==> src/rtl/uart_tx_core.sv <==
// rtl/uart_tx_core.sv - UART transmitter core: start, LSB-first data, optional parity, stop bits
// Registered serial line, one-frame-at-a-time payload handshake.
module uart_tx_core #(
   parameter int DATA_BITS    = 8,
   parameter int CLKS_PER_BIT = 16,
   parameter int PARITY_MODE  = 0,
   parameter int STOP_BITS    = 1
) (
   input  logic                 clk,
   input  logic                 reset_n,
   input  logic [DATA_BITS-1:0] tx_data,
   input  logic                 tx_valid,
   output logic                 tx_ready,
   output logic                 tx_out,
   output logic                 busy,
   output logic                 done
);

   localparam int CW = $clog2(CLKS_PER_BIT);
   localparam int IW = $clog2(DATA_BITS + 1);
   localparam logic [CW-1:0] CNT_LAST  = CW'(CLKS_PER_BIT - 1);
   localparam logic [IW-1:0] DATA_LAST = IW'(DATA_BITS - 1);
   localparam logic [IW-1:0] STOP_LAST = IW'(STOP_BITS - 1);

   if (DATA_BITS < 5 || DATA_BITS > 9) begin : g_bad_data_bits
      $error("uart_tx_core: DATA_BITS must be 5..9");
   end
   if (CLKS_PER_BIT < 2) begin : g_bad_clks_per_bit
      $error("uart_tx_core: CLKS_PER_BIT must be at least 2");
   end
   if (PARITY_MODE < 0 || PARITY_MODE > 2) begin : g_bad_parity_mode
      $error("uart_tx_core: PARITY_MODE must be 0, 1 or 2");
   end
   if (STOP_BITS < 1 || STOP_BITS > 2) begin : g_bad_stop_bits
      $error("uart_tx_core: STOP_BITS must be 1 or 2");
   end

   typedef enum logic [2:0] {IDLE, START, DATA, PARITY, STOP} state_t;

   state_t                 state, state_n;
   logic [CW-1:0]          cnt, cnt_n;
   logic [IW-1:0]          idx, idx_n;
   logic [DATA_BITS-1:0]   shreg, shreg_n;
   logic                   par, par_n;
   logic                   tx_out_n;
   logic                   ready_en;
   logic                   bit_end;

   // ready_en keeps tx_ready low while in reset and releases it on the first edge after.
   assign tx_ready = (state == IDLE) && ready_en;
   assign busy     = (state != IDLE);
   assign bit_end  = (cnt == CNT_LAST);

   always_ff @(posedge clk or negedge reset_n) begin
      if (!reset_n) begin
         state    <= IDLE;
         cnt      <= '0;
         idx      <= '0;
         shreg    <= '0;
         par      <= 1'b0;
         tx_out   <= 1'b1;
         ready_en <= 1'b0;
      end else begin
         state    <= state_n;
         cnt      <= cnt_n;
         idx      <= idx_n;
         shreg    <= shreg_n;
         par      <= par_n;
         tx_out   <= tx_out_n;
         ready_en <= 1'b1;
      end
   end

   always_comb begin
      state_n = state;
      cnt_n   = cnt;
      idx_n   = idx;
      shreg_n = shreg;
      par_n   = par;
      done    = 1'b0;

      if (state != IDLE) begin
         cnt_n = bit_end ? '0 : cnt + 1'b1;
      end

      // idx counts data bits in DATA and stop bits in STOP.
      case (state)
         IDLE: begin
            if (tx_valid && tx_ready) begin
               state_n = START;
               shreg_n = tx_data;
               par_n   = (^tx_data) ^ (PARITY_MODE == 2);
               cnt_n   = '0;
               idx_n   = '0;
            end
         end
         START: begin
            if (bit_end) state_n = DATA;
         end
         DATA: begin
            if (bit_end) begin
               shreg_n = shreg >> 1;
               if (idx == DATA_LAST) begin
                  idx_n   = '0;
                  state_n = (PARITY_MODE != 0) ? PARITY : STOP;
               end else begin
                  idx_n = idx + 1'b1;
               end
            end
         end
         PARITY: begin
            if (bit_end) state_n = STOP;
         end
         STOP: begin
            if (bit_end) begin
               if (idx == STOP_LAST) begin
                  done    = 1'b1;
                  idx_n   = '0;
                  state_n = IDLE;
               end else begin
                  idx_n = idx + 1'b1;
               end
            end
         end
         default: state_n = IDLE;
      endcase

      // The line is registered, so it follows the state being entered.
      case (state_n)
         START:   tx_out_n = 1'b0;
         DATA:    tx_out_n = shreg_n[0];
         PARITY:  tx_out_n = par_n;
         default: tx_out_n = 1'b1;
      endcase
   end

endmodule

==> config.mk <==
export PLATFORM = asap7
export DESIGN_NAME = uart_tx_core
export DESIGN_NICKNAME = d
export VERILOG_FILES = /design/src/rtl/uart_tx_core.sv
export SDC_FILE = /design/constraint.sdc
export NUM_CORES = 1
export LEC_CHECK = 0
export BUFFER_PORTS_ARGS = -buffer_cell BUFx2_ASAP7_75t_R
export CAP_MARGIN = 10
export CELL_PAD_IN_SITES_DETAIL_PLACEMENT = 1
export CELL_PAD_IN_SITES_GLOBAL_PLACEMENT = 1
export CORE_AREA = 1 1 9.5 9.7
export CORNER = TC
export DETAILED_ROUTE_END_ITERATION = 8
export DIE_AREA = 0 0 10.5 10.7
export GPL_TIMING_DRIVEN = 0
export PLACE_DENSITY_LB_ADDON = 0.1
export SKIP_CTS_REPAIR_TIMING = 1
export SLEW_MARGIN = 20
export SYNTH_ARGS = -nofsm -noshare
export SYNTH_HDL_FRONTEND = slang
export SYNTH_SLANG_ARGS = --single-unit
==> constraint.sdc <==
# times in ps, capacitances in fF
create_clock -name clk -period 310 [get_ports clk]
set_input_delay 31 -clock clk [delete_from_list [all_inputs] [get_ports clk]]
set_output_delay 31 -clock clk [all_outputs]
set_load 0.5 [all_outputs]
Word-level counts from Yosys, hierarchy flattened

Index checks and enable logic that the tools add are counted.

$add $sub $neg: 2
Equality and inequality tests: 12
Multiplexer cells: 27
Reductions and logical operators: 10

Operator list:

| operator                                                              | count |
|---|---|
| 4-bit 2-to-1 mux                                                      | 9 |
| 3-bit 2-to-1 mux                                                      | 7 |
| 8-bit 2-to-1 mux                                                      | 2 |
| 8-bit case mux with 2 select lines                                    | 1 |
| 3-bit case mux with 5 select lines                                    | 1 |
| 3-bit by 2-bit equality test with 1-bit output, second input constant | 4 |
| 4-bit case mux with 3 select lines                                    | 1 |
| 4-bit by 1-bit adder with 4-bit output, second input constant         | 2 |
| 8-bit XOR reduction                                                   | 1 |
| 3-bit by 1-bit equality test with 1-bit output, second input constant | 2 |
| 3-bit nonzero test                                                    | 2 |
| 1-bit 2-to-1 mux                                                      | 5 |
| 4-bit by 3-bit equality test with 1-bit output, second input constant | 1 |
| 4-bit equality test, second input constant                            | 1 |
| 4-bit logical NOT                                                     | 1 |
| 2-bit != test, second input constant                                  | 2 |
| 4-bit AND reduction                                                   | 1 |
| 3-bit equality test, second input constant                            | 1 |
| 3-bit logical NOT                                                     | 1 |
| 1-bit case mux with 3 select lines                                    | 1 |
| 3-bit AND reduction                                                   | 1 |
| 1-bit logical AND                                                     | 2 |
| 2-bit by 1-bit != test with 1-bit output, second input constant       | 1 |
| 2-bit nonzero test                                                    | 1 |

Flip-flop bits (word level): 22
Word-level logic and storage cells: 59

Depth between registers and ports, before layout

Gate-level depths: netlist of the first run.

Depth in word-level cells: 7
Gate-level depth with buffers: 7

Worst setup path after synthesis of the first run

No wires, ideal clock.

Path kind: register to register
Start: register cnt[0]
End: register shreg[1]
Setup time: 8.7 ps
Arrival time: 246.3 ps
Slack: 55.1 ps
Cell stages (with the launch flop): 8
Buffers on the path: 2
Clock period less this slack: 254.9 ps
Cells stage by stage: DFFASRHQNx1 > OR4x1 > BUFx6f > NOR3x2 > OR2x2 > BUFx6f > NOR2x1 > AO221x1

Cells in the longest elaborated chain, start to end: 3

Ends and longest elaborated chain:

| what                                 | line | RTL |
|---|---|---|
| start: declaration                   | 41   | `logic [CW-1:0] cnt, cnt_n;` |
| start signal: assignment             | 65   | `cnt <= cnt_n;` |
| 4-bit equality test                  | 52   | `assign bit_end = (cnt == CNT_LAST);` |
| 2-bit != test (no source line)       | --   |  |
| 3-bit AND reduction (no source line) | --   |  |
| end signal: assignment               | 67   | `shreg <= shreg_n;` |
| end: declaration                     | 43   | `logic [DATA_BITS-1:0] shreg, shreg_n;` |

No other way between the ends.
A chain may end at the register's enable or synchronous reset.

Worst setup path after layout of the first run

Start: register cnt[0]
End: output done

Cells in the longest elaborated chain, start to end: 3

Ends and longest elaborated chain:

| what                | line | RTL |
|---|---|---|
| 4-bit equality test | 52   |  |
| 1-bit 2-to-1 mux    | 115  | `if (bit_end) begin` |
| 1-bit 2-to-1 mux    | 87   | `case (state)` |
| end: declaration    | 16   | `output logic done` |

No other way between the ends.

==> out/metrics.json, run 1 <==
{
  "outcome": {"value": "finished clean"},
  "avgSynthCellArea": {"value": 0.145, "unit": "um^2"},
  "critical_path.cell_chain": {"value": "OR4x1, BUFx6f, INVx1, AND3x1, BUFx2"},
  "drv_slew": {"value": 0},
  "detail-route-antenna-nets": {"value": 0},
  "synth.ff_latch_count": {"value": 22},
  "hpwlAfterDp": {"value": 265, "unit": "um"},
  "cp_slowest_cell": {"value": "DFFASRHQNx1_ASAP7_75t_R"},
  "start_kind": {"value": "register"},
  "critPathArrivalTime": {"value": 260, "unit": "ps"},
  "grt_setup_unrepaired": {"value": "false"},
  "cp_slowest_stage_delay": {"value": 84, "unit": "ps"},
  "synth.cell_area": {"value": 19.0, "unit": "um^2"},
  "yosysWarningCount": {"value": 1},
  "drv_cap": {"value": 0},
  "min_path_type": {"value": "input pin to async pin"},
  "detail_route.wl_per_cell": {"value": 1.45, "unit": "um"},
  "mostFrequentLayoutCells": {"value": "BUFx2_ASAP7_75t_R, TIEHIx1_ASAP7_75t_R, INVx1_ASAP7_75t_R, DFFASRHQNx1_ASAP7_75t_R, NOR2x1_ASAP7_75t_R"},
  "drive_gt1_frac": {"value": 0.295},
  "cts.clk_slew.worst_paths": {"value": 44, "unit": "ps"},
  "dpl-instance-area": {"value": 22.8, "unit": "um^2"},
  "power.density_cell_area": {"value": 15200, "unit": "nW/um^2"},
  "fin_worst_skew": {"value": 5.47, "unit": "ps"},
  "finalSetupViolations": {"value": 0},
  "drt_first_pass_iters": {"value": 3},
  "routed_via_density": {"value": 5.23},
  "global_route_wire_length_before_repair": {"value": 583, "unit": "um"},
  "clock_tree_from_tritoncts": {"value": "built"},
  "hold_ws": {"value": 1.82, "unit": "ps"},
  "sequential_to_total_area_share_from_yosys_stat": {"value": 0.438},
  "critPathMaxFanout": {"value": 7},
  "n_antenna_cell": {"value": 0},
  "final-hold-violation-count": {"value": 0},
  "vert_die_dim": {"value": 10.7, "unit": "um"},
  "comb_power_frac": {"value": 0.470},
  "die_extent_in_x": {"value": 10.5, "unit": "um"},
  "clk_latency": {"value": 50, "unit": "ps"},
  "timing.max_slew.rel_slack": {"value": 0.671},
  "total_switching_power": {"value": 134, "unit": "uW"},
  "ctsRootBufferMaster": {"value": "BUFx2_ASAP7_75t_R"},
  "post-route-period-util": {"value": 0.937},
  "post-route-min-period": {"value": 291, "unit": "ps"},
  "clockPowerShare": {"value": 0.111},
  "worst_ir_drop_vdd": {"value": 2.08, "unit": "mV"},
  "sequentialPowerShare": {"value": 0.419},
  "finish.net_count": {"value": 188},
  "syn-instance-count": {"value": 131},
  "io_buffer_count": {"value": 14},
  "syn2layout_area_growth": {"value": 23.4, "unit": "%"},
  "via_count": {"value": 1244},
  "vias_in_the_first_global_route": {"value": 1294},
  "ios": {"value": 15},
  "routed_wl": {"value": 344, "unit": "um"},
  "floorplan.die_area": {"value": 112, "unit": "um^2"},
  "switching_share": {"value": 0.374},
  "synth_cell_type_count": {"value": 29},
  "placementRows": {"value": 31},
  "final.setup.tns": {"value": 0, "unit": "ps"},
  "worst_slew_pin_slew": {"value": 105, "unit": "ps"},
  "core_area": {"value": 70.5, "unit": "um^2"},
  "grt_max_degree": {"value": 23},
  "routabilityCongestion": {"value": 0.528},
  "finish.cell_count_without_fillers": {"value": 238},
  "endpoint_kind": {"value": "primary output"},
  "drt_iter0_drc": {"value": 23},
  "grt_usage": {"value": 0.0408},
  "drcViolationCount": {"value": 0},
  "clock_sinks": {"value": 22},
  "timing.setup.critical_path_class": {"value": "register to primary output"},
  "clock.fmax": {"value": 3.44, "unit": "GHz"},
  "totalPowerFinal": {"value": 357, "unit": "uW"},
  "p_leak": {"value": 14.8, "unit": "nW"},
  "initial_core_util": {"value": 0.270},
  "clock_tree.htree_level_count": {"value": 1},
  "stdcell_area": {"value": 23.5, "unit": "um^2"},
  "cts_inserted_buffers": {"value": 3},
  "gr-total-overflow": {"value": 0},
  "p_int": {"value": 223, "unit": "uW"},
  "placed_cells_incl_taps": {"value": 229},
  "clock_path_buffers": {"value": 2},
  "cp.required": {"value": 279, "unit": "ps"}
}
power by group through the flow:
stage,Combinational (mW),Clock [mW],Sequential (mW)
6_report,0.168,0.0398,0.150
5_1_grt,0.178,0.0431,0.152
4_1_cts,0.169,0.0415,0.150
3_5_place_dp,0.169,0,0.153
3_3_place_gp,0.166,0,0.152
2_1_floorplan,0.145,0,0.149
registers in the layout, indices dropped and copies added, names as in the netlist:
register	flops
state	3
tx_out	1
cnt	4
ready_en	1
idx	4
shreg	8
par	1
critical path, delay by kind of cell, from the launching register on:
kind	cells	cell delay (ps)
buf+inv	3	54
flops	1	84
simple gates	2	71
cells by family (layout without fill, tap and decap cells):
kind of cell	after synthesis	in the layout	synth area share
DFF	22	22	0.438
and+or+nand+nor	44	44	0.232
xor gates and xnor gates	9	9	0.0758
other	1	23	0.00230
AOI/OAI and AO/OA	27	27	0.165
buffers and inverters	28	51	0.0865
synthesized netlist by cell type:
cell type / n / area [um^2]
DFFASRHQNx1_ASAP7_75t_R: 22 / 8.34
INVx1_ASAP7_75t_R: 22 / 0.962
NOR2x1_ASAP7_75t_R: 10 / 0.875
AO21x1_ASAP7_75t_R: 8 / 0.700
XNOR2x2_ASAP7_75t_R: 8 / 1.28
AO221x1_ASAP7_75t_R: 6 / 0.875
NAND2x1_ASAP7_75t_R: 6 / 0.525
AND3x1_ASAP7_75t_R: 5 / 0.437
OR2x2_ASAP7_75t_R: 5 / 0.437
OR3x1_ASAP7_75t_R: 5 / 0.437
AND4x1_ASAP7_75t_R: 4 / 0.408
OAI21x1_ASAP7_75t_R: 4 / 0.467
BUFx6f_ASAP7_75t_R: 3 / 0.437
OA21x2_ASAP7_75t_R: 3 / 0.306
AND2x2_ASAP7_75t_R: 2 / 0.175
AOI21x1_ASAP7_75t_R: 2 / 0.233
BUFx3_ASAP7_75t_R: 2 / 0.175
NOR3x1_ASAP7_75t_R: 2 / 0.321
OR4x1_ASAP7_75t_R: 2 / 0.204
AND3x2_ASAP7_75t_R: 1 / 0.102
AND3x4_ASAP7_75t_R: 1 / 0.204
AO22x1_ASAP7_75t_R: 1 / 0.131
AO32x1_ASAP7_75t_R: 1 / 0.117
AOI211x1_ASAP7_75t_R: 1 / 0.175
BUFx2_ASAP7_75t_R: 1 / 0.0729
NOR3x2_ASAP7_75t_R: 1 / 0.292
OA22x2_ASAP7_75t_R: 1 / 0.146
TIEHIx1_ASAP7_75t_R: 1 / 0.0437
XOR2x2_ASAP7_75t_R: 1 / 0.160
area by class of cell:
cell class              instances  area, um^2
fillers                       415        47.0
multi-input cells              80        9.01
flip-flops and latches         22        8.34
well taps                      62        1.81
repair buffers                 19        1.39
tie cells                      23        1.01
inverters                      22       0.962
plain buffers                   6       0.685
clock buffers                   3       0.219
clock inverters                 1      0.0729
metrics by stage:
stage | utilization | worst slack [ps]
floorplan | - | 55.1
global placement | 0.324 | 39.1
detailed placement | 0.324 | 37.6
CTS | 0.328 | 17.0
global route | 0.333 | 6.10
finish | 0.333 | 19.5
per-layer routing:
layer | wire length, um | GRT usage | vias to the layer above
M4 | 15 | 0.0137 | 14
M2 | 148 | 0.0879 | 696
M5 | 12 | 0.0141 | 0
M1 | - | - | 500
M3 | 168 | 0.0825 | 34
M6 | 0 | 0 | 0
M7 | 0 | 0 | -
worst paths after layout:
check	from	endpoint	slack (ps)	depth (start not counted)
max reg2reg	cnt[0]	shreg[3]	34	7
min in group clk	tx_data[4]	shreg[4]	3	2
min	reset_n	shreg[4]	2	2
max in group asynchronous	reset_n	tx_out	252	2
max	cnt[0]	done	19	5
min reg2reg	idx[2]	idx[2]	60	1
(Power assumes the default switching activity.)
==> inputs of run 2 (changes only) <==
- CORE_AREA: 1 1 9.5 9.7 -> 1 1 7.5 7.7
- CTS_CLUSTER_SIZE: unset -> 24
- DIE_AREA: 0 0 10.5 10.7 -> 0 0 8.5 8.7
- PLACE_DENSITY: unset -> 0.82
- PLACE_DENSITY_LB_ADDON: 0.1 -> unset
==> run 2 against run 1 <==
First-iteration DRC count increased to 2.6 times the previous value. Count of clock-buffer cells in the layout grew 1. Die area decreased by 34%. Sequential share of layout area is 0.81 points higher. Sequential cell count stayed put. Sequential power about the same. Critical path depth stayed put. Via count rose by 2.8%. Routed wire length is 2.0% lower. Largest power group unchanged.
==> out/metrics.json, run 2 (same netlist as run 1, synthesis figures left out) <==
{
  "grt_setup_unrepaired": {"value": "false", "change": "unchanged"},
  "detail_route.wl_per_cell": {"value": 1.52, "unit": "um", "change": "was 1.45 um"},
  "critPathMaxFanout": {"value": 7, "change": "unchanged"},
  "timing.rr.start": {"value": "cnt[0]", "change": "unchanged"},
  "most_flops_register": {"value": "shreg", "change": "unchanged"},
  "start_kind": {"value": "register", "change": "unchanged"},
  "final.setup.tns": {"value": 0, "unit": "ps", "change": "unchanged"},
  "finish.net_count": {"value": 185, "change": "was 188"},
  "clock_sinks": {"value": 22, "change": "unchanged"},
  "final-hold-violation-count": {"value": 0, "change": "unchanged"},
  "clock_tree.htree_level_count": {"value": 1, "change": "unchanged"},
  "clock_tree_from_tritoncts": {"value": "built", "change": "unchanged"},
  "n_antenna_cell": {"value": 0, "change": "unchanged"},
  "outcome": {"value": "finished clean", "change": "unchanged"},
  "p_leak": {"value": 14.8, "unit": "nW", "change": "about the same"},
  "biggestRegsByFlops": {"value": "shreg (8), cnt (4), idx (4)", "change": "unchanged"},
  "gr-total-overflow": {"value": 0, "change": "unchanged"},
  "sequentialPowerShare": {"value": 0.410, "change": "was 0.419"},
  "cp_slowest_stage_delay": {"value": 84, "unit": "ps", "change": "about the same"},
  "r2r_end": {"value": "shreg[4]", "change": "was shreg[3]"},
  "io_buffer_count": {"value": 14, "change": "unchanged"},
  "worst_ir_drop_vdd": {"value": 2.65, "unit": "mV", "change": "was 2.08 mV"},
  "detail-route-antenna-nets": {"value": 0, "change": "unchanged"},
  "syn2layout_area_growth": {"value": 20.6, "unit": "%", "change": "was 23.4%"},
  "drv_slew": {"value": 0, "change": "unchanged"},
  "fin_worst_skew": {"value": 5.24, "unit": "ps", "change": "was 5.47 ps"},
  "vias_in_the_first_global_route": {"value": 1310, "change": "was 1294"},
  "hpwlAfterDp": {"value": 263, "unit": "um", "change": "was 265 um"},
  "largest_register_ffs": {"value": 8, "change": "unchanged"},
  "ios": {"value": 15, "change": "unchanged"},
  "worst_r2r_path_depth": {"value": 7, "change": "unchanged"},
  "global_route_wire_length_before_repair": {"value": 579, "unit": "um", "change": "was 583 um"},
  "critical_path.cell_chain": {"value": "OR4x1, BUFx6f, INVx1, AND3x1, BUFx2", "change": "unchanged"},
  "routed-wl-m4": {"value": 20, "unit": "um", "change": "was 15 um"},
  "timing.setup.critical_path_class": {"value": "register to primary output", "change": "unchanged"},
  "finalSetupViolations": {"value": 0, "change": "unchanged"},
  "routed_via_density": {"value": 5.79, "change": "was 5.23"},
  "clock.fmax": {"value": 3.45, "unit": "GHz", "change": "was 3.44 GHz"},
  "critical_path_buf_inv_count": {"value": 3, "change": "unchanged"},
  "clock_path_buffers": {"value": 2, "change": "unchanged"},
  "floorplan.die_area": {"value": 74.0, "unit": "um^2", "change": "was 112 um^2"},
  "cp_slowest_cell": {"value": "DFFASRHQNx1_ASAP7_75t_R", "change": "unchanged"},
  "grt_usage": {"value": 0.0619, "change": "was 0.0408"},
  "min_path_type": {"value": "input pin to async pin", "change": "unchanged"},
  "wl_m3": {"value": 186, "unit": "um", "change": "was 168 um"},
  "m2_length": {"value": 120, "unit": "um", "change": "was 148 um"},
  "p_int": {"value": 232, "unit": "uW", "change": "was 223 uW"},
  "comb_power_frac": {"value": 0.463, "change": "was 0.470"},
  "total_switching_power": {"value": 134, "unit": "uW", "change": "about the same"},
  "clk_latency": {"value": 49, "unit": "ps", "change": "was 50 ps"},
  "initial_core_util": {"value": 0.457, "change": "was 0.270"},
  "vert_die_dim": {"value": 8.70, "unit": "um", "change": "was 10.7 um"},
  "power.density_cell_area": {"value": 16000, "unit": "nW/um^2", "change": "was 15200 nW/um^2"},
  "ctsRootBufferMaster": {"value": "BUFx2_ASAP7_75t_R", "change": "unchanged"},
  "switching_share": {"value": 0.366, "change": "was 0.374"},
  "drt_iter0_drc": {"value": 59, "change": "was 23"},
  "mostFrequentLayoutCells": {"value": "TIEHIx1_ASAP7_75t_R, INVx1_ASAP7_75t_R, DFFASRHQNx1_ASAP7_75t_R", "change": "was BUFx2_ASAP7_75t_R, TIEHIx1_ASAP7_75t_R, INVx1_ASAP7_75t_R, DFFASRHQNx1_ASAP7_75t_R, NOR2x1_ASAP7_75t_R"},
  "drt_first_pass_iters": {"value": 2, "change": "was 3"},
  "placement.setup.worst_slack": {"value": 37.2, "unit": "ps", "change": "was 37.6 ps"},
  "die_extent_in_x": {"value": 8.50, "unit": "um", "change": "was 10.5 um"},
  "placementRows": {"value": 24, "change": "was 31"},
  "timing.max_slew.rel_slack": {"value": 0.684, "change": "was 0.671"},
  "routed_wl": {"value": 337, "unit": "um", "change": "was 344 um"},
  "clockPowerShare": {"value": 0.127, "change": "was 0.111"},
  "post-route-min-period": {"value": 290, "unit": "ps", "change": "was 291 ps"},
  "totalPowerFinal": {"value": 367, "unit": "uW", "change": "was 357 uW"},
  "via_count": {"value": 1279, "change": "was 1244"},
  "cpLargestDelayFamily": {"value": "flip-flops", "change": "unchanged"},
  "drcViolationCount": {"value": 0, "change": "unchanged"},
  "final.setup.worst_slack": {"value": 20.0, "unit": "ps", "change": "was 19.5 ps"},
  "drive_gt1_frac": {"value": 0.283, "change": "was 0.295"},
  "final_common_cell": {"value": "TIEHIx1_ASAP7_75t_R"},
  "core_area": {"value": 41.6, "unit": "um^2", "change": "was 70.5 um^2"},
  "grt_max_degree": {"value": 23, "change": "unchanged"},
  "critPathArrivalTime": {"value": 259, "unit": "ps", "change": "was 260 ps"},
  "endpoint_kind": {"value": "primary output", "change": "unchanged"},
  "final.fill_count": {"value": 313, "change": "was 415"},
  "drv_cap": {"value": 0, "change": "unchanged"},
  "routabilityCongestion": {"value": 0.478, "change": "was 0.528"},
  "cts.clk_slew.worst_paths": {"value": 39, "unit": "ps", "change": "was 44 ps"},
  "r2r_slack": {"value": 32, "unit": "ps", "change": "was 34 ps"},
  "cts_inserted_buffers": {"value": 3, "change": "unchanged"},
  "cp.required": {"value": 279, "unit": "ps", "change": "about the same"},
  "post-route-period-util": {"value": 0.935, "change": "was 0.937"},
  "worst_slew_pin_slew": {"value": 101, "unit": "ps", "change": "was 105 ps"}
}
[run 2: cell count changes in the layout (fill, tap and decap cells not counted), sizes merged]
cell	delta
BUF	-2
INV	-1
[run 2: per-layer routing]
metal	global-route usage	share of wire
M4	0.0221	0.059
M3	0.132	0.55
M7	0	0
M2	0.128	0.36
M6	0	0
M5	0.0174	0.030
[run 2: power by group through the flow]
| stage | clock network, mW | logic [mW] | registers (mW) |
|---|---|---|---|
| finish | 0.0465 | 0.170 | 0.150 |
| detailed placement | 0 | 0.169 | 0.153 |
| global placement | 0 | 0.163 | 0.151 |
| CTS | 0.0477 | 0.170 | 0.150 |
| global route | 0.0495 | 0.178 | 0.153 |
| floorplan | 0 | 0.145 | 0.149 |
[run 2: worst max-delay path by stage]
| stage | slack, ps | depth (start not counted) | to | from |
|---|---|---|---|---|
| finish | 20 | 5 | done | cnt[0] |
| global route | 8 | 5 | done | cnt[0] |
| CTS | 18 | 5 | done | cnt[0] |
| detailed placement | 37 | 7 | shreg[6] | cnt[0] |
| global placement | 43 | 7 | shreg[4] | cnt[0] |
| floorplan | 55 | 7 | shreg[1] | cnt[0] |
[run 2: area by class of cell]
| type | instances | area, um^2 | share of cell area |
|---|---|---|---|
| Tap cell | 48 | 1.40 | 0.0610 |
| Clock buffer | 4 | 0.394 | 0.0171 |
| Buffer | 6 | 0.685 | 0.0298 |
| Inverter | 22 | 0.962 | 0.0419 |
| Timing Repair Buffer | 16 | 1.17 | 0.0508 |
| Multi-Input combinational cell | 80 | 9.01 | 0.392 |
| Tie cell | 23 | 1.01 | 0.0438 |
| Sequential cell | 22 | 8.34 | 0.363 |
[run 2: worst reg2reg max path, delay by kind of cell, from the launching register on]
family | cells | stage delay, ps
AND/OR/NAND/NOR | 4 | 115
flip-flops | 1 | 84
buffers and inverters | 2 | 45
AO/OA/AOI/OAI | 1 | 33
[run 2: stage by stage]
| stage | utilization | instance area [um^2] | instances | hold slack, ps |
|---|---|---|---|---|
| 2_1_floorplan | - | 20.0 | 153 | 4.33 |
| 3_3_place_gp | 0.539 | 22.4 | 215 | 49.3 |
| 3_5_place_dp | 0.539 | 22.4 | 215 | 49.6 |
| 4_1_cts | 0.548 | 22.8 | 219 | -10.6 |
| 5_1_grt | 0.551 | 23.0 | 221 | 0.858 |
| 6_report | 0.551 | 23.0 | 221 | 2.77 |
==> inputs of run 3 (changes only) <==
- ABC_AREA: unset -> 1
- CORE_AREA: 1 1 7.5 7.7 -> 1 1 7.9 8.1
- DIE_AREA: 0 0 8.5 8.7 -> 0 0 8.9 9.1
==> run 3 against run 2 <==
Clock skew is 0.56 ps lower. Sequential share of layout area down 3.6 points. Die area up 9.5%. Global-route usage barely moved. Worst setup slack got worse by 5.5 ps. Highest routed layer unchanged.
==> out/metrics.json, run 3 <==
{
  "outcome": {"value": "finished clean", "change": "unchanged"},
  "clock_sinks": {"value": 22, "change": "unchanged"},
  "placement.setup.worst_slack": {"value": 37.9, "unit": "ps", "change": "was 37.2 ps"},
  "mostFrequentLayoutCells": {"value": "NOR2x1_ASAP7_75t_R, TIEHIx1_ASAP7_75t_R, DFFASRHQNx1_ASAP7_75t_R", "change": "was TIEHIx1_ASAP7_75t_R, INVx1_ASAP7_75t_R, DFFASRHQNx1_ASAP7_75t_R"},
  "yosysWarningCount": {"value": 1, "change": "unchanged"},
  "clock_tree.htree_level_count": {"value": 1, "change": "unchanged"},
  "clock.fmax": {"value": 3.38, "unit": "GHz", "change": "was 3.45 GHz"},
  "avgSynthCellArea": {"value": 0.140, "unit": "um^2", "change": "was 0.145 um^2"},
  "gr-total-overflow": {"value": 0, "change": "unchanged"},
  "drcViolationCount": {"value": 0, "change": "unchanged"},
  "clock_tree_from_tritoncts": {"value": "built", "change": "unchanged"},
  "routed_wl": {"value": 362, "unit": "um", "change": "was 337 um"},
  "comb_power_frac": {"value": 0.160, "change": "was 0.463"},
  "via_count": {"value": 1360, "change": "was 1279"},
  "timing.rr.start": {"value": "state[2]", "change": "was cnt[0]"},
  "critPathMaxFanout": {"value": 5, "change": "was 7"},
  "synth_xor_xnor_area_share": {"value": 0.0743, "change": "was 0.0758"},
  "p_leak": {"value": 20.6, "unit": "nW", "change": "was 14.8 nW"},
  "stdcell_area": {"value": 25.5, "unit": "um^2", "change": "was 23.0 um^2"},
  "synth_comb_area_leader": {"value": "simple AND/OR/NAND/NOR gates", "change": "unchanged"},
  "drv_slew": {"value": 0, "change": "unchanged"},
  "drive_gt1_frac": {"value": 0.282, "change": "was 0.283"},
  "synthesized_area_fraction_occupied_by_ao_oa_aoi_and_oai_cells": {"value": 0.109, "change": "was 0.165"},
  "grt_setup_unrepaired": {"value": "false", "change": "unchanged"},
  "initial_core_util": {"value": 0.449, "change": "was 0.457"},
  "timing.setup.critical_path_class": {"value": "register to primary output", "change": "unchanged"},
  "p_int": {"value": 71.7, "unit": "uW", "change": "was 232 uW"},
  "routabilityCongestion": {"value": 0.509, "change": "was 0.478"},
  "hpwlAfterDp": {"value": 297, "unit": "um", "change": "was 263 um"},
  "vert_die_dim": {"value": 9.10, "unit": "um", "change": "was 8.70 um"},
  "vias_in_the_first_global_route": {"value": 1449, "change": "was 1310"},
  "netlist.area_leader.share": {"value": 0.386, "change": "was 0.438"},
  "clockPowerShare": {"value": 0.362, "change": "was 0.127"},
  "worst_slew_pin_slew": {"value": 104, "unit": "ps", "change": "was 101 ps"},
  "final.fill_count": {"value": 335, "change": "was 313"},
  "drv_cap": {"value": 0, "change": "unchanged"},
  "synthSimpleGateAreaFrac": {"value": 0.372, "change": "was 0.232"},
  "cp.required": {"value": 279, "unit": "ps", "change": "about the same"},
  "synth_top_cell_by_area": {"value": "DFFASRHQNx1_ASAP7_75t_R", "change": "unchanged"},
  "postSynth.topFlopCell": {"value": "DFFASRHQNx1_ASAP7_75t_R", "change": "unchanged"},
  "area_of_the_multi_input_gates": {"value": 12.0, "unit": "um^2", "change": "was 9.01 um^2"},
  "floorplan.die_area": {"value": 81.0, "unit": "um^2", "change": "was 74.0 um^2"},
  "grt_max_degree": {"value": 23, "change": "unchanged"},
  "ys_top_cells_by_area": {"value": "DFFASRHQNx1_ASAP7_75t_R, NOR2x1_ASAP7_75t_R, NAND2x1_ASAP7_75t_R", "change": "was DFFASRHQNx1_ASAP7_75t_R, XNOR2x2_ASAP7_75t_R, INVx1_ASAP7_75t_R"},
  "synth.cell_area": {"value": 21.6, "unit": "um^2", "change": "was 19.0 um^2"},
  "core_area": {"value": 48.1, "unit": "um^2", "change": "was 41.6 um^2"},
  "timing.max_slew.rel_slack": {"value": 0.675, "change": "was 0.684"},
  "finalSetupViolations": {"value": 0, "change": "unchanged"},
  "syn2layout_area_growth": {"value": 17.9, "unit": "%", "change": "was 20.6%"},
  "final.setup.tns": {"value": 0, "unit": "ps", "change": "unchanged"},
  "clock_path_buffers": {"value": 2, "change": "unchanged"},
  "clk_latency": {"value": 50, "unit": "ps", "change": "was 49 ps"},
  "global_route_wire_length_before_repair": {"value": 635, "unit": "um", "change": "was 579 um"},
  "detail_route.wl_per_cell": {"value": 1.47, "unit": "um", "change": "was 1.52 um"},
  "cts.clk_slew.worst_paths": {"value": 42, "unit": "ps", "change": "was 39 ps"},
  "power.density_cell_area": {"value": 4300, "unit": "nW/um^2", "change": "was 16000 nW/um^2"},
  "grt_usage": {"value": 0.0618, "change": "was 0.0619"},
  "dpl-instance-area": {"value": 25.0, "unit": "um^2", "change": "was 22.4 um^2"},
  "sequential_to_total_area_share_from_yosys_stat": {"value": 0.386, "change": "was 0.438"},
  "adder_and_majority_gate_portion_of_the_synthesized_area": {"value": 0, "change": "unchanged"},
  "synth_cell_type_count": {"value": 30, "change": "was 29"},
  "die_extent_in_x": {"value": 8.90, "unit": "um", "change": "was 8.50 um"},
  "post-route-period-util": {"value": 0.953, "change": "was 0.935"},
  "biggestRegsByFlops": {"value": "shreg (8), cnt (4), idx (4)", "change": "unchanged"},
  "cp-startpoint": {"value": "cnt[2]", "change": "was cnt[0]"},
  "ff_latch_area": {"value": 8.34, "unit": "um^2", "change": "unchanged"},
  "sequentialPowerShare": {"value": 0.478, "change": "was 0.410"},
  "final.setup.worst_slack": {"value": 14.5, "unit": "ps", "change": "was 20.0 ps"},
  "worst_ir_drop_vdd": {"value": 1.29, "unit": "mV", "change": "was 2.65 mV"},
  "synthArstFlopShare": {"value": 1.00, "change": "unchanged"},
  "io_buffer_count": {"value": 13, "change": "was 14"},
  "synth_most_common_cell": {"value": "NOR2x1_ASAP7_75t_R"},
  "final_common_cell": {"value": "NOR2x1_ASAP7_75t_R", "change": "was TIEHIx1_ASAP7_75t_R"},
  "total_switching_power": {"value": 37.7, "unit": "uW", "change": "was 134 uW"},
  "totalPowerFinal": {"value": 110, "unit": "uW", "change": "was 367 uW"},
  "most_flops_register": {"value": "shreg", "change": "unchanged"},
  "start_kind": {"value": "register", "change": "unchanged"},
  "endpoint_kind": {"value": "primary output", "change": "unchanged"},
  "ios": {"value": 15, "change": "unchanged"},
  "ys_top_cells_by_count": {"value": "NOR2x1_ASAP7_75t_R, DFFASRHQNx1_ASAP7_75t_R, INVx1_ASAP7_75t_R, NAND2x1_ASAP7_75t_R, AND3x1_ASAP7_75t_R", "change": "was DFFASRHQNx1_ASAP7_75t_R, INVx1_ASAP7_75t_R, NOR2x1_ASAP7_75t_R, AO21x1_ASAP7_75t_R, XNOR2x2_ASAP7_75t_R"},
  "finish.net_count": {"value": 207, "change": "was 185"},
  "critPathArrivalTime": {"value": 264, "unit": "ps", "change": "was 259 ps"},
  "n_antenna_cell": {"value": 0, "change": "unchanged"},
  "ctsRootBufferMaster": {"value": "BUFx2_ASAP7_75t_R", "change": "unchanged"},
  "detail-route-antenna-nets": {"value": 0, "change": "unchanged"},
  "min_path_type": {"value": "input pin to async pin", "change": "unchanged"},
  "fin_worst_skew": {"value": 4.68, "unit": "ps", "change": "was 5.24 ps"},
  "drt_iter0_drc": {"value": 29, "change": "was 59"},
  "drt_first_pass_iters": {"value": 2, "change": "unchanged"},
  "placementRows": {"value": 26, "change": "was 24"},
  "synth.ff_latch_count": {"value": 22, "change": "unchanged"},
  "largest_register_ffs": {"value": 8, "change": "unchanged"},
  "routed_via_density": {"value": 5.51, "change": "was 5.79"},
  "syn-instance-count": {"value": 154, "change": "was 131"},
  "switching_share": {"value": 0.345, "change": "was 0.366"},
  "final-hold-violation-count": {"value": 0, "change": "unchanged"},
  "post-route-min-period": {"value": 295, "unit": "ps", "change": "was 290 ps"},
  "cts_inserted_buffers": {"value": 3, "change": "unchanged"}
}
-- run 3: cell count changes in the layout (fill, tap and decap cells not counted), sizes merged, moves of 3 or more --
cell	delta
XNOR2	-4
AND3	+6
NOR2	+16
OR2	-3
OR3	+4
AO221	-5
AND4	-4
NAND2	+17
XOR2	+5
OAI21	+6
AO21	-5
BUF	-6
-- run 3: cell type report --
type,count,area share
timing repair buffer,15,0.0430
buffer,2,0.00859
clock inverter,1,0.00286
multi-input combinational,109,0.471
inverter,20,0.0395
sequential,22,0.328
clock buffer,3,0.00859
tap,52,0.0596
tie,23,0.0395
-- run 3: cell families (layout without fill, tap and decap cells) --
group | after synthesis | count (layout)
AO/OA/AOI/OAI | 20 | 20
flip-flops | 22 | 22
XOR/XNOR | 10 | 10
AND/OR/NAND/NOR | 79 | 79
other | 1 | 23
buffers and inverters | 22 | 41
-- run 3: metal layers --
| metal | wire, um | up-vias | global-route usage |
|---|---|---|---|
| M2 | 122 | 748 | 0.115 |
| M1 | - | 545 | - |
| M3 | 207 | 56 | 0.148 |
| M5 | 6 | 0 | 0.0138 |
| M6 | 0 | 0 | 0 |
| M4 | 24 | 11 | 0.0190 |
| M7 | 0 | - | 0 |
-- run 3: final timing paths --
check,endpoint,slack [ps],depth (start not counted)
setup reg to reg,idx[1],33,8
hold reg to reg,cnt[1],71,2
min in group clk,shreg[0],11,3
setup / recovery,done,15,6
hold / removal,shreg[6],4,2
max in group asynchronous,tx_out,251,2
-- run 3: metrics by stage --
stage                      util  std cells  hold slack (ps)
final                     0.529        247             3.60
after floorplan               -        176             4.33
after global placement    0.520        241             50.4
after CTS                 0.526        245            -12.1
after detailed placement  0.520        241             51.1
after global routing      0.529        247             3.65
-- run 3: power by group through the flow --
stage               combinational, mW  sequential [mW]  clock (mW)
floorplan                      0.0121           0.0544           0
global placement               0.0167           0.0544           0
detailed placement             0.0171           0.0544           0
CTS                            0.0171           0.0523      0.0402
global route                   0.0185           0.0523      0.0423
finish                         0.0175           0.0523      0.0397
-- run 3: critical path, stage by stage, from the launching register on --
cell and delay [ps]:
DFFASRHQNx1_ASAP7_75t_R 81, NOR2x1_ASAP7_75t_R 32, NAND2x2_ASAP7_75t_R 28, INVx3_ASAP7_75t_R 19, NAND2x1_ASAP7_75t_R 21, NOR2x1_ASAP7_75t_R 12
BUFx2_ASAP7_75t_R 20
